File: config.mk
export PLATFORM = ihp-sg13g2
export DESIGN_NAME = updown_mod_counter_flat
export DESIGN_NICKNAME = d
export VERILOG_FILES = /design/src/rtl/updown_mod_counter_if.sv /design/src/rtl/updown_mod_counter.sv /design/src/flat_wrapper.sv
export SDC_FILE = /design/constraint.sdc
export NUM_CORES = 1
export LEC_CHECK = 0
export BUFFER_PORTS_ARGS = -buffer_cell sg13g2_buf_2
export CAP_MARGIN = 5
export CORE_AREA = 20 20 83 86
export CTS_CLUSTER_SIZE = 7
export DETAILED_ROUTE_END_ITERATION = 6
export DIE_AREA = 0 0 103 106
export GPL_TIMING_DRIVEN = 1
export PLACE_DENSITY = 0.57
export SLEW_MARGIN = 15
export SYNTH_ARGS = -nofsm -noshare
export SYNTH_HDL_FRONTEND = slang
export SYNTH_SLANG_ARGS = --single-unit
File: constraint.sdc
create_clock -name CLK -period 1.4 [get_ports CLK]
set_clock_uncertainty 0.2 [all_clocks]
set_input_delay 0.21 -clock CLK [delete_from_list [all_inputs] [get_ports CLK]]
set_output_delay 0.21 -clock CLK [all_outputs]
set_load 0.005 [all_outputs]
File: src/rtl/updown_mod_counter_if.sv
// updown_mod_counter_if: control and status bundle for updown_mod_counter; COUNTER_STICKY_STATUS_EN adds STATUS_CLR/STATUS.
interface updown_mod_counter_if #(
  parameter int WIDTH = 8
);
  logic             EN;
  logic             UP;
  logic             LOAD;
  logic [WIDTH-1:0] LOAD_VAL;
  logic             CLR;
  logic [WIDTH-1:0] Q;
  logic             TC;
  logic             OVF;
  logic             UNF;
`ifdef COUNTER_STICKY_STATUS_EN
  logic             STATUS_CLR;
  logic [1:0]       STATUS;
  modport master (output EN, UP, LOAD, LOAD_VAL, CLR, STATUS_CLR, input Q, TC, OVF, UNF, STATUS);
  modport slave  (input EN, UP, LOAD, LOAD_VAL, CLR, STATUS_CLR, output Q, TC, OVF, UNF, STATUS);
`else
  modport master (output EN, UP, LOAD, LOAD_VAL, CLR, input Q, TC, OVF, UNF);
  modport slave  (input EN, UP, LOAD, LOAD_VAL, CLR, output Q, TC, OVF, UNF);
`endif
endinterface

File: src/rtl/updown_mod_counter.sv
// updown_mod_counter: modulo up/down counter with load, clear, wrap/saturate and enable prescaler.
// Define COUNTER_STICKY_STATUS_EN to add sticky overflow/underflow STATUS with STATUS_CLR.
module updown_mod_counter #(
  parameter int WIDTH    = 8,
  parameter int MODULUS  = 256,
  parameter bit SATURATE = 1'b0,
  parameter int PRESCALE = 1
) (
  input  logic CLK,
  input  logic RESET,
  updown_mod_counter_if.slave bus
);
  localparam int               PW   = PRESCALE > 1 ? $clog2(PRESCALE) : 1;
  localparam logic [WIDTH-1:0] MAX  = WIDTH'(MODULUS - 1);
  localparam logic [PW-1:0]    PMAX = PW'(PRESCALE - 1);
  logic [WIDTH-1:0] q_q, q_d;
  logic [PW-1:0]    pre_q, pre_d;
  logic             ovf_q, ovf_d, unf_q, unf_d, step;
  always_comb begin
    q_d   = q_q;
    pre_d = pre_q;
    ovf_d = 1'b0;
    unf_d = 1'b0;
    step  = !bus.CLR && !bus.LOAD && bus.EN && pre_q == PMAX;
    if (bus.CLR) begin
      q_d   = '0;
      pre_d = '0;
    end else if (bus.LOAD) begin
      q_d   = bus.LOAD_VAL > MAX ? MAX : bus.LOAD_VAL;
      pre_d = '0;
    end else if (bus.EN) begin
      pre_d = step ? '0 : pre_q + 1'b1;
    end
    // at a limit the step either wraps or holds, and flags the attempt either way
    if (step && bus.UP) begin
      ovf_d = q_q == MAX;
      q_d   = q_q != MAX ? q_q + 1'b1 : SATURATE ? q_q : '0;
    end
    if (step && !bus.UP) begin
      unf_d = q_q == '0;
      q_d   = q_q != '0 ? q_q - 1'b1 : SATURATE ? q_q : MAX;
    end
  end
  always_ff @(posedge CLK or posedge RESET) begin
    if (RESET) begin
      q_q   <= '0;
      pre_q <= '0;
      ovf_q <= 1'b0;
      unf_q <= 1'b0;
    end else begin
      q_q   <= q_d;
      pre_q <= pre_d;
      ovf_q <= ovf_d;
      unf_q <= unf_d;
    end
  end
  assign bus.Q   = q_q;
  assign bus.OVF = ovf_q;
  assign bus.UNF = unf_q;
  assign bus.TC  = bus.UP ? q_q == MAX : q_q == '0;
`ifdef COUNTER_STICKY_STATUS_EN
  logic [1:0] status_q, status_d;
  always_comb status_d = (bus.STATUS_CLR ? 2'b00 : status_q) | {unf_d, ovf_d};
  always_ff @(posedge CLK or posedge RESET) begin
    if (RESET) status_q <= 2'b00;
    else status_q <= status_d;
  end
  assign bus.STATUS = status_q;
`endif
endmodule

File: src/flat_wrapper.sv
// flat-port wrapper written by rule: the top's interface ports become plain ports
module updown_mod_counter_flat 
#(
  parameter int WIDTH    = 8,
  parameter int MODULUS  = 256,
  parameter bit SATURATE = 1'b0,
  parameter int PRESCALE = 1
)
  (CLK, RESET, bus_EN, bus_UP, bus_LOAD, bus_LOAD_VAL, bus_CLR, bus_Q, bus_TC, bus_OVF, bus_UNF);
  updown_mod_counter_if #(.WIDTH(WIDTH)) bus_i ();
  input  logic CLK;
  input  logic RESET;
  input wire logic [$bits(bus_i.EN)-1:0] bus_EN;
  input wire logic [$bits(bus_i.UP)-1:0] bus_UP;
  input wire logic [$bits(bus_i.LOAD)-1:0] bus_LOAD;
  input wire logic [$bits(bus_i.LOAD_VAL)-1:0] bus_LOAD_VAL;
  input wire logic [$bits(bus_i.CLR)-1:0] bus_CLR;
  output wire logic [$bits(bus_i.Q)-1:0] bus_Q;
  output wire logic [$bits(bus_i.TC)-1:0] bus_TC;
  output wire logic [$bits(bus_i.OVF)-1:0] bus_OVF;
  output wire logic [$bits(bus_i.UNF)-1:0] bus_UNF;
  assign bus_i.EN = bus_EN;
  assign bus_i.UP = bus_UP;
  assign bus_i.LOAD = bus_LOAD;
  assign bus_i.LOAD_VAL = bus_LOAD_VAL;
  assign bus_i.CLR = bus_CLR;
  assign bus_Q = bus_i.Q;
  assign bus_TC = bus_i.TC;
  assign bus_OVF = bus_i.OVF;
  assign bus_UNF = bus_i.UNF;
  updown_mod_counter #(.WIDTH(WIDTH), .MODULUS(MODULUS), .SATURATE(SATURATE), .PRESCALE(PRESCALE)) u_core (.CLK(CLK), .RESET(RESET), .bus(bus_i));
endmodule
==> flow_summary.toml, run 1 <==
[outcome]
status = "finished with violations"
violations = "setup timing"

[detailed_routing]
routed_via_density = 5.86
num_vias = 873
ant_nets = 0
dr.pass1.iters = 4
drc = 0
wl_per_cell_um = 22.9
routed_wl_um = 3410
dr.first_iter.drc_count = 44

[grt]
grt_max_degree = 9
grt_pass1_vias = 872
grt_overflow_total = 0
antenna_found_initial = 0
grt.total_usage_pct = 4.47
grt_pass1_wl_um = 5340

[pwr]
power.internal_uw = 559
power.density_nw_per_um2 = 393
power.share.switching_pct = 22.7
leakage_nw = 124
combPwrFrac_pct = 19.9
seq_power_share_pct = 63.3
power_frac_clock_pct = 16.8
switching_power_uw = 165
ir_worst_vdd_mv = 3.14

[clock_network]
htree_levels = 1
clock_sinks = 11
clk_latency_ns = 0.17
clockBufferDepth = 2
cts_buffers = 3
cts_tree = "done"
cts.clk_slew.worst_paths_ns = 0.07
root_buffer = "buf_2"

[run]
drv_cap = 0

[min_path]
hold_class = "input port to flop"

[synth]
netlist_area_um2 = 1470
yosysTopAreaCell = "dfrbpq_1"
synth_cell_types = 29
yosys-top-cells-area = "dfrbpq_1, xnor2_1, a21oi_1"
synthesis.nets = 120
avgSynthCellArea_um2 = 13.9
synthMuxAreaShare_pct = 1.23
synth-simple-area-share_pct = 36.6
synth.top_cell.area_share_pct = 36.6
synthCells = 106
synth_compound_area_share_pct = 14.3
synth_seq_cells = 11
ys_top_cells_by_count = "dfrbpq_1, nor2_1, a21oi_1, o21ai_1"
ys_warn_count = 1
yosysSeqAreaShare_pct = 36.6
yosysMostFrequentCell = "dfrbpq_1"
synth_xor_xnor_area_share_pct = 6.91
synth_comb_area_leader = "simple AND/OR/NAND/NOR gates"
synthFlopType = "dfrbpq_1"

[sta]
fin_crit_ns = 1.40
setup_slack_ns = -0.00428
drv_fanout = 0
worst_slew_pin_slew_ns = 0.238
relSlewSlack_pct = 90.5
fin_crit_sh_pct = 100
finalSetupViolations = 1
maxSlewViolCount = 0
rsz0062_at_grt = "yes"
finalHoldViolations = 0
tns_ns = -0.00428
fmax_mhz = 712

[placed_design]
dp_cells = 139
gp_congestion = 0.507
io_buffer_count = 24
dp_hpwl_um = 2730
postPlaceCellArea_um2 = 1750

[setup_path]
slowest_delay_ns = 0.22
cpMaxStageDelayCell = "dfrbpq_2"
critPathKind = "flop to output pin"
crit_fanout = 3
crit_required_ns = 0.99
cp-start-kind = "flop"
cp_cell_sequence = "and4_2 -> nand4_1 -> or3_1 -> o21ai_1 -> buf_2"
crit_arrival_ns = 0.99
cp-end-kind = "output pin"

[floorplanning]
placementRows = 16
core-area_um2 = 3770
die_x_um = 103
dieArea_um2 = 10900
start_util_pct = 39.0
die_y_um = 106
taps = 0
io-pin-count = 25

[layout]
syn_to_final_growth_pct = 25.2
postLayoutCoreUtil_pct = 48.8
final_nets = 164
final_area_um2 = 1840
instances_no_fill = 149
drive_gt1_share_pct = 24.8
antenna_cells = 0
[layer usage]
layer | track usage [%] | up-vias | wire [µm]
Metal1 | - | 468 | -
Metal2 | 11.2 | 395 | 1820
Metal3 | 7.21 | 10 | 1540
Metal4 | 0.0460 | 0 | 54
Metal5 | 0 | - | 0
[final timing paths]
kind                                   endpoint             from  slack, ns  cells after the start
worst max register to register  u_core.bus.Q[7]  u_core.bus.Q[0]       0.08                      6
worst max-delay path                     bus_TC  u_core.bus.Q[2]     -0.004                      5
max in group asynchronous          u_core.pre_q            RESET       0.56                      3
worst min-delay path            u_core.bus.Q[0]          bus_CLR       0.01                      2
worst min register to register     u_core.pre_q     u_core.pre_q       0.10                      2
min in group asynchronous       u_core.bus.Q[2]            RESET       0.23                      2
[critical path: cells and delay by family (launching register included)]
kind | cells | cell delay [ns]
and+or+nand+nor | 3 | 0.47
DFF | 1 | 0.22
buffers and inverters | 1 | 0.09
AOI/OAI and AO/OA | 1 | 0.04
[kinds of logic after synthesis]
logic type / Yosys count
multiplexers: 1
buffers and inverters: 9
AO/OA/AOI/OAI: 22
AND/OR/NAND/NOR: 56
XOR/XNOR: 7
flip-flops: 11
[power by group through the flow]
stage          clock, mW  sequential [mW]  combinational, mW
5_1_grt            0.134            0.459              0.160
4_1_cts            0.125            0.458              0.144
3_5_place_dp           0            0.466              0.134
6_report           0.122            0.459              0.144
3_3_place_gp           0            0.465              0.133
2_1_floorplan          0            0.468             0.0735
[flip-flops by register name, indices dropped and copies added (netlist names)]
register	flops
u_core.pre_q	1
u_core.bus.Q	8
u_core.bus.UNF	1
u_core.bus.OVF	1
[through the flow]
stage | power, mW | hold WS [ns] | setup WS, ns
after floorplan | 0.542 | 0.0668 | 0.133
after global placement | 0.598 | 0.0803 | 0.0766
after detailed placement | 0.600 | 0.0851 | 0.0840
after CTS | 0.727 | 0.00352 | -0.00473
after global routing | 0.752 | 0.00602 | -0.0800
final | 0.724 | 0.0102 | -0.00428
[placed cells by master, fill, tap and decap left out, types with 3 or more instances in the layout]
| cell | count |
|---|---|
| nand2b_1 | 7 |
| a21oi_1 | 9 |
| or3_1 | 3 |
| nor3_1 | 4 |
| o21ai_1 | 8 |
| nand2_1 | 7 |
| xnor2_1 | 6 |
| nand3_1 | 6 |
| nor2_1 | 10 |
| inv_1 | 7 |
| a22oi_1 | 4 |
| nor2b_1 | 4 |
| and2_1 | 3 |
| dfrbpq_1 | 7 |
| buf_1 | 15 |
| buf_2 | 29 |
| dfrbpq_2 | 4 |
[what timing repair did]
item / 4_1_cts / 5_1_grt
pin swaps: 4 / 0
resized for setup: 4 / 1
setup buffers: 5 / 0
hold endpoints to repair: 1 / 0
hold buffers: 1 / 0
setup endpoints to repair: 1 / 2
[final cells by class]
cell class                      count  area [µm²]
Clock buffer                        3        27.2
Clock inverter                      1        5.44
Fill cell                         254        1930
Inverter                            6        32.7
Multi-Input combinational cell     86         869
Sequential cell                    11         546
Timing Repair Buffer               42         361
(Power assumes the default switching activity.)
==> run 2, diff against run 1 <==
--- a/config.mk
+++ b/config.mk
@@ -7,10 +7,10 @@
 export LEC_CHECK = 0
 export BUFFER_PORTS_ARGS = -buffer_cell sg13g2_buf_2
 export CAP_MARGIN = 5
-export CORE_AREA = 20 20 83 86
+export CORE_AREA = 25 25 88 91
 export CTS_CLUSTER_SIZE = 7
 export DETAILED_ROUTE_END_ITERATION = 6
-export DIE_AREA = 0 0 103 106
+export DIE_AREA = 0 0 113 116
 export GPL_TIMING_DRIVEN = 1
 export PLACE_DENSITY = 0.57
 export SLEW_MARGIN = 15
==> run 2 against run 1 <==
The flow now finishes without violations. Via count is 0.11% lower. Worst hold slack better by 0.011 ns. Sequential power hardly changed. Routed wire length is 2.8% higher. Sequential share of layout area is 0.35 points lower.
==> flow_summary.toml, run 2 (same netlist as run 1, synthesis figures left out) <==
[grt]
grt.total_usage_pct = 3.84
use_metal2_pct = 9.46
grt.busiest_layer = "Metal2"
antenna_found_initial = 0
grt_pass1_vias = 914
grtUsagemetal3_pct = 6.22
grt_pass1_wl_um = 5620
grt_overflow_total = 0
grt_max_degree = 9
metal4_usage_pct = 0

[sta]
maxSlewViolCount = 0
fin_hold_ws_ns = 0.0212
worst_slew_pin_slew_ns = 0.193
fmax_mhz = 722
fin_crit_sh_pct = 98.9
finalSetupViolations = 0
rsz0062_at_grt = "yes"
finalHoldViolations = 0
fin_crit_ns = 1.38
relSlewSlack_pct = 92.3
drv_fanout = 0

[layout]
syn_to_final_growth_pct = 26.6
instances_no_fill = 152
final_nets = 167
largest_reg_flops = 8
postLayoutCoreUtil_pct = 46.5
drive_gt1_share_pct = 24.3
layout_commonest_cell = "buf_2"
antenna_cells = 0
final_cell_mix = "buf_2, buf_1, nor2_1, a21oi_1, o21ai_1"
final_area_um2 = 1860

[placed_design]
gp_congestion = 0.500
postPlaceCellArea_um2 = 1750
dp_cells = 140
io_buffer_count = 24
dp_hpwl_um = 2870

[setup_path]
cpMaxStageDelayCell = "dfrbpq_2"
crit_arrival_ns = 0.97
timing.rr.end = "u_core.bus.Q[7]"
critPathKind = "flop to output pin"
critPathBufInv = 1
r2r-start = "u_core.bus.Q[1]"
cp-end-kind = "output pin"
crit_fanout = 3
cp-start-kind = "flop"
crit_required_ns = 0.99
cp_cell_sequence = "and4_2 -> nand4_1 -> or3_1 -> o21ai_1 -> buf_2"
r2r_setup_slack_ns = 0.10
cp_top_family = "simple AND/OR/NAND/NOR gates"
slowest_delay_ns = 0.21
rr_worst_depth = 6

[detailed_routing]
dr.pass1.iters = 4
drc = 0
ant_nets = 0
dr.first_iter.drc_count = 106
wl_per_cell_um = 23.1
routed_wl_um = 3510
num_vias = 872
routed_via_density = 5.74

[min_path]
min_from = "bus_LOAD_VAL[0]"
holdPathEnd = "u_core.bus.Q[0]"
hold_class = "input port to flop"
hold_path_depth = 3

[clock_network]
cts_buffers = 3
cts.clk_slew.worst_paths_ns = 0.07
htree_levels = 1
cts_tree = "done"
clock_sinks = 11
clockBufferDepth = 2
root_buffer = "buf_2"
clk_latency_ns = 0.17

[outcome]
status = "completed"

[floorplanning]
placementRows = 17
taps = 0
die_y_um = 116
die_x_um = 113
core-area_um2 = 4010
io-pin-count = 25
start_util_pct = 36.7
dieArea_um2 = 13100

[pwr]
leakage_nw = 140
ir_worst_vdd_mv = 4.34
power.density_nw_per_um2 = 387

[run]
drv_cap = 0
## run 2: cell count changes in the layout (fill, tap and decap cells not counted), sizes merged
cell	delta
buf	+3
## run 2: worst max-delay path by stage
stage,from,to,slack [ns],cells after the start
after floorplan,u_core.bus.Q[2],u_core.bus.Q[7],0.13,5
after CTS,u_core.bus.Q[2],bus_TC,0.007,5
after global placement,bus_EN,u_core.bus.Q[3],0.12,7
final,u_core.bus.Q[2],bus_TC,0.02,5
after detailed placement,bus_EN,u_core.bus.Q[3],0.10,7
after global routing,u_core.bus.Q[2],bus_TC,-0.08,5
## run 2: worst reg2reg max path, delay by kind of cell, from the launching register on
kind            cells  stage delay [ns]
simple gates        3             0.51
flops               1             0.21
compound gates      2             0.18
buf+inv             1             0.10
## run 2: layout make-up
cell class / count / area (µm²)
clock inverters: 1 / 5.44
flip-flops and latches: 11 / 546
clock buffers: 3 / 27.2
fillers: 264 / 2150
inverters: 6 / 32.7
repair buffers: 45 / 383
multi-input cells: 86 / 869
## run 2: stage by stage
stage	power, mW	setup slack [ns]	setup TNS (ns)
after floorplan	0.542	0.133	0
after global placement	0.599	0.122	0
after detailed placement	0.601	0.104	0
after CTS	0.723	0.00667	0
after global routing	0.758	-0.0795	-0.0795
final	0.721	0.0155	0
## run 2: repair_timing
| action | 4_1_cts | 5_1_grt |
|---|---|---|
| setup buffers | 8 | 0 |
| setup endpoints to repair | 1 | 2 |
| resized for setup | 3 | 2 |
| hold buffers | 1 | 0 |
| hold endpoints to repair | 1 | 0 |
| pin swaps | 4 | 1 |
## run 2: where the power goes
| part | internal, mW | switching, mW | total, mW |
|---|---|---|---|
| Combinational | 0.0684 | 0.0762 | 0.145 |
| Clock | 0.0452 | 0.0724 | 0.118 |
| Sequential | 0.446 | 0.0119 | 0.458 |
## run 2: metal layers
metal,vias to the layer above,routed length [µm]
Metal1,471,-
Metal2,387,1890
Metal3,14,1580
Metal5,-,0
Metal4,0,37
==> run 3, diff against run 2 <==
--- a/config.mk
+++ b/config.mk
@@ -13,7 +13,8 @@
 export DIE_AREA = 0 0 113 116
 export GPL_TIMING_DRIVEN = 1
 export PLACE_DENSITY = 0.57
-export SLEW_MARGIN = 15
+export SETUP_SLACK_MARGIN = 0.05
+export SLEW_MARGIN = 40
 export SYNTH_ARGS = -nofsm -noshare
 export SYNTH_HDL_FRONTEND = slang
 export SYNTH_SLANG_ARGS = --single-unit
==> run 3 against run 2 <==
Sequential power about the same. Global-route usage unchanged. Critical path depth stayed put. Via count up 0.80%. Design area did not move. Clock power barely moved. Register-to-register slack improved by 0.03 ns. Total power up 0.46%. Non-clock buffer count stayed put. Sequential share of layout area did not move. Flip-flop and latch count did not move. First-iteration DRC count shrank 3.8%. Largest power group unchanged.
==> flow_summary.toml, run 3 (same netlist as run 1, synthesis figures left out) <==
[outcome]
status = "completed"

[grt]
grt_pass1_wl_um = 5620
grt_max_degree = 9
antenna_found_initial = 0
grt.total_usage_pct = 3.84
grt_pass1_vias = 914
grt_overflow_total = 0

[setup_path]
r2r-start = "u_core.bus.Q[1]"
timing.rr.end = "u_core.bus.Q[7]"
cp-end-kind = "output pin"
cp-startpoint = "u_core.bus.Q[2]"
cp-endpoint = "bus_TC"
cpMaxStageDelayCell = "dfrbpq_2"
r2r_setup_slack_ns = 0.13
cp-start-kind = "flop"
critPathBufInv = 1
crit_fanout = 3
critPathKind = "flop to output pin"
crit_required_ns = 0.99
cp_cell_sequence = "and4_2 -> nand4_1 -> or3_1 -> o21ai_1 -> buf_2"
crit_cells = 5
slowest_delay_ns = 0.21
crit_arrival_ns = 0.98
rr_worst_depth = 6
cp_top_family = "simple AND/OR/NAND/NOR gates"

[sta]
maxSlewViolCount = 0
fin_crit_ns = 1.39
fin_crit_sh_pct = 99.1
tns_ns = 0
finalHoldViolations = 0
relSlewSlack_pct = 92.3
fmax_mhz = 721
rsz0062_at_grt = "yes"
drv_fanout = 0
worst_slew_pin_slew_ns = 0.193
finalSetupViolations = 0

[floorplanning]
dieArea_um2 = 13100
start_util_pct = 36.7
io-pin-count = 25
die_x_um = 113
core-area_um2 = 4010
placementRows = 17
taps = 0
die_y_um = 116

[detailed_routing]
routed_via_density = 5.78
drc = 0
wl_metal3_um = 1580
drt-metal2-wl_um = 1960
dr.pass1.iters = 4
wl_per_cell_um = 23.6
dr.first_iter.drc_count = 102
ant_nets = 0
num_vias = 879
wl_metal4_um = 52
routed_wl_um = 3590

[clock_network]
root_buffer = "buf_2"
cts_tree = "done"
htree_levels = 1
cts_buffers = 3
clockBufferDepth = 2
clock_sinks = 11
clk_latency_ns = 0.17
cts.clk_slew.worst_paths_ns = 0.07

[layout]
instances_no_fill = 152
syn_to_final_growth_pct = 26.6
final_cell_mix = "buf_2, buf_1, nor2_1, a21oi_1, o21ai_1"
drive_gt1_share_pct = 24.3
final_nets = 167
antenna_cells = 0
largest_reg_flops = 8
fillers = 264
layout_commonest_cell = "buf_2"

[pwr]
p_total_uw = 724
ir_worst_vdd_mv = 4.34
leakage_nw = 140
power.density_nw_per_um2 = 389

[placed_design]
gp_congestion = 0.500
io_buffer_count = 24
dp_hpwl_um = 2870
dp_cells = 140

[run]
drv_cap = 0

[min_path]
hold_class = "input port to flop"
run 3: worst min-delay path, delay by kind of cell:
kind / cells / cell delay [ns]
AO/OA/AOI/OAI: 1 / 0.07
buffers and inverters: 1 / 0.06
AND/OR/NAND/NOR: 1 / 0.03
run 3: where the power goes:
group | internal, mW | total [mW] | switching [mW]
logic | 0.0693 | 0.147 | 0.0780
registers | 0.446 | 0.458 | 0.0120
clock network | 0.0452 | 0.118 | 0.0729
run 3: per-stage QoR:
stage | setup WS [ns] | hold slack, ns | util, % | cell area (µm²)
after floorplan | 0.133 | 0.0668 | - | 1470
after global placement | 0.122 | 0.0794 | 43.8 | 1750
after detailed placement | 0.104 | 0.0859 | 43.8 | 1750
after CTS | 0.00667 | 0.0168 | 46.6 | 1870
after global routing | -0.0815 | 0.0416 | 46.5 | 1860
final | 0.0125 | 0.0214 | 46.5 | 1860
run 3: layout make-up:
cell class / instances / area, µm² / area share (%)
clock inverters: 1 / 5.44 / 0.292
clock buffers: 3 / 27.2 / 1.46
flip-flops and latches: 11 / 546 / 29.3
inverters: 6 / 32.7 / 1.75
repair buffers: 45 / 383 / 20.5
multi-input cells: 86 / 869 / 46.6
run 3: timing repair:
action | 4_1_cts | 5_1_grt
setup buffers | 8 | 1
pin swaps | 4 | 3
hold buffers | 1 | 0
resized for setup | 3 | 2
hold endpoints to repair | 1 | 0
setup endpoints to repair | 1 | 2
run 3: worst min path at each step:
stage                    startpoint         endpoint  cells after the start
finish              bus_LOAD_VAL[0]  u_core.bus.Q[0]                      3
global route        bus_LOAD_VAL[0]  u_core.bus.Q[0]                      3
CTS                 bus_LOAD_VAL[0]  u_core.bus.Q[0]                      3
detailed placement     u_core.pre_q     u_core.pre_q                      2
global placement       u_core.pre_q     u_core.pre_q                      2
floorplan              u_core.pre_q     u_core.pre_q                      2
run 3: per-layer routing:
metal | vias up | share of wire [%] | track usage (%)
Metal3 | 14 | 44 | 6.22
Metal5 | - | 0 | 0
Metal4 | 0 | 1.4 | 0
Metal2 | 394 | 54 | 9.46
Metal1 | 471 | - | -
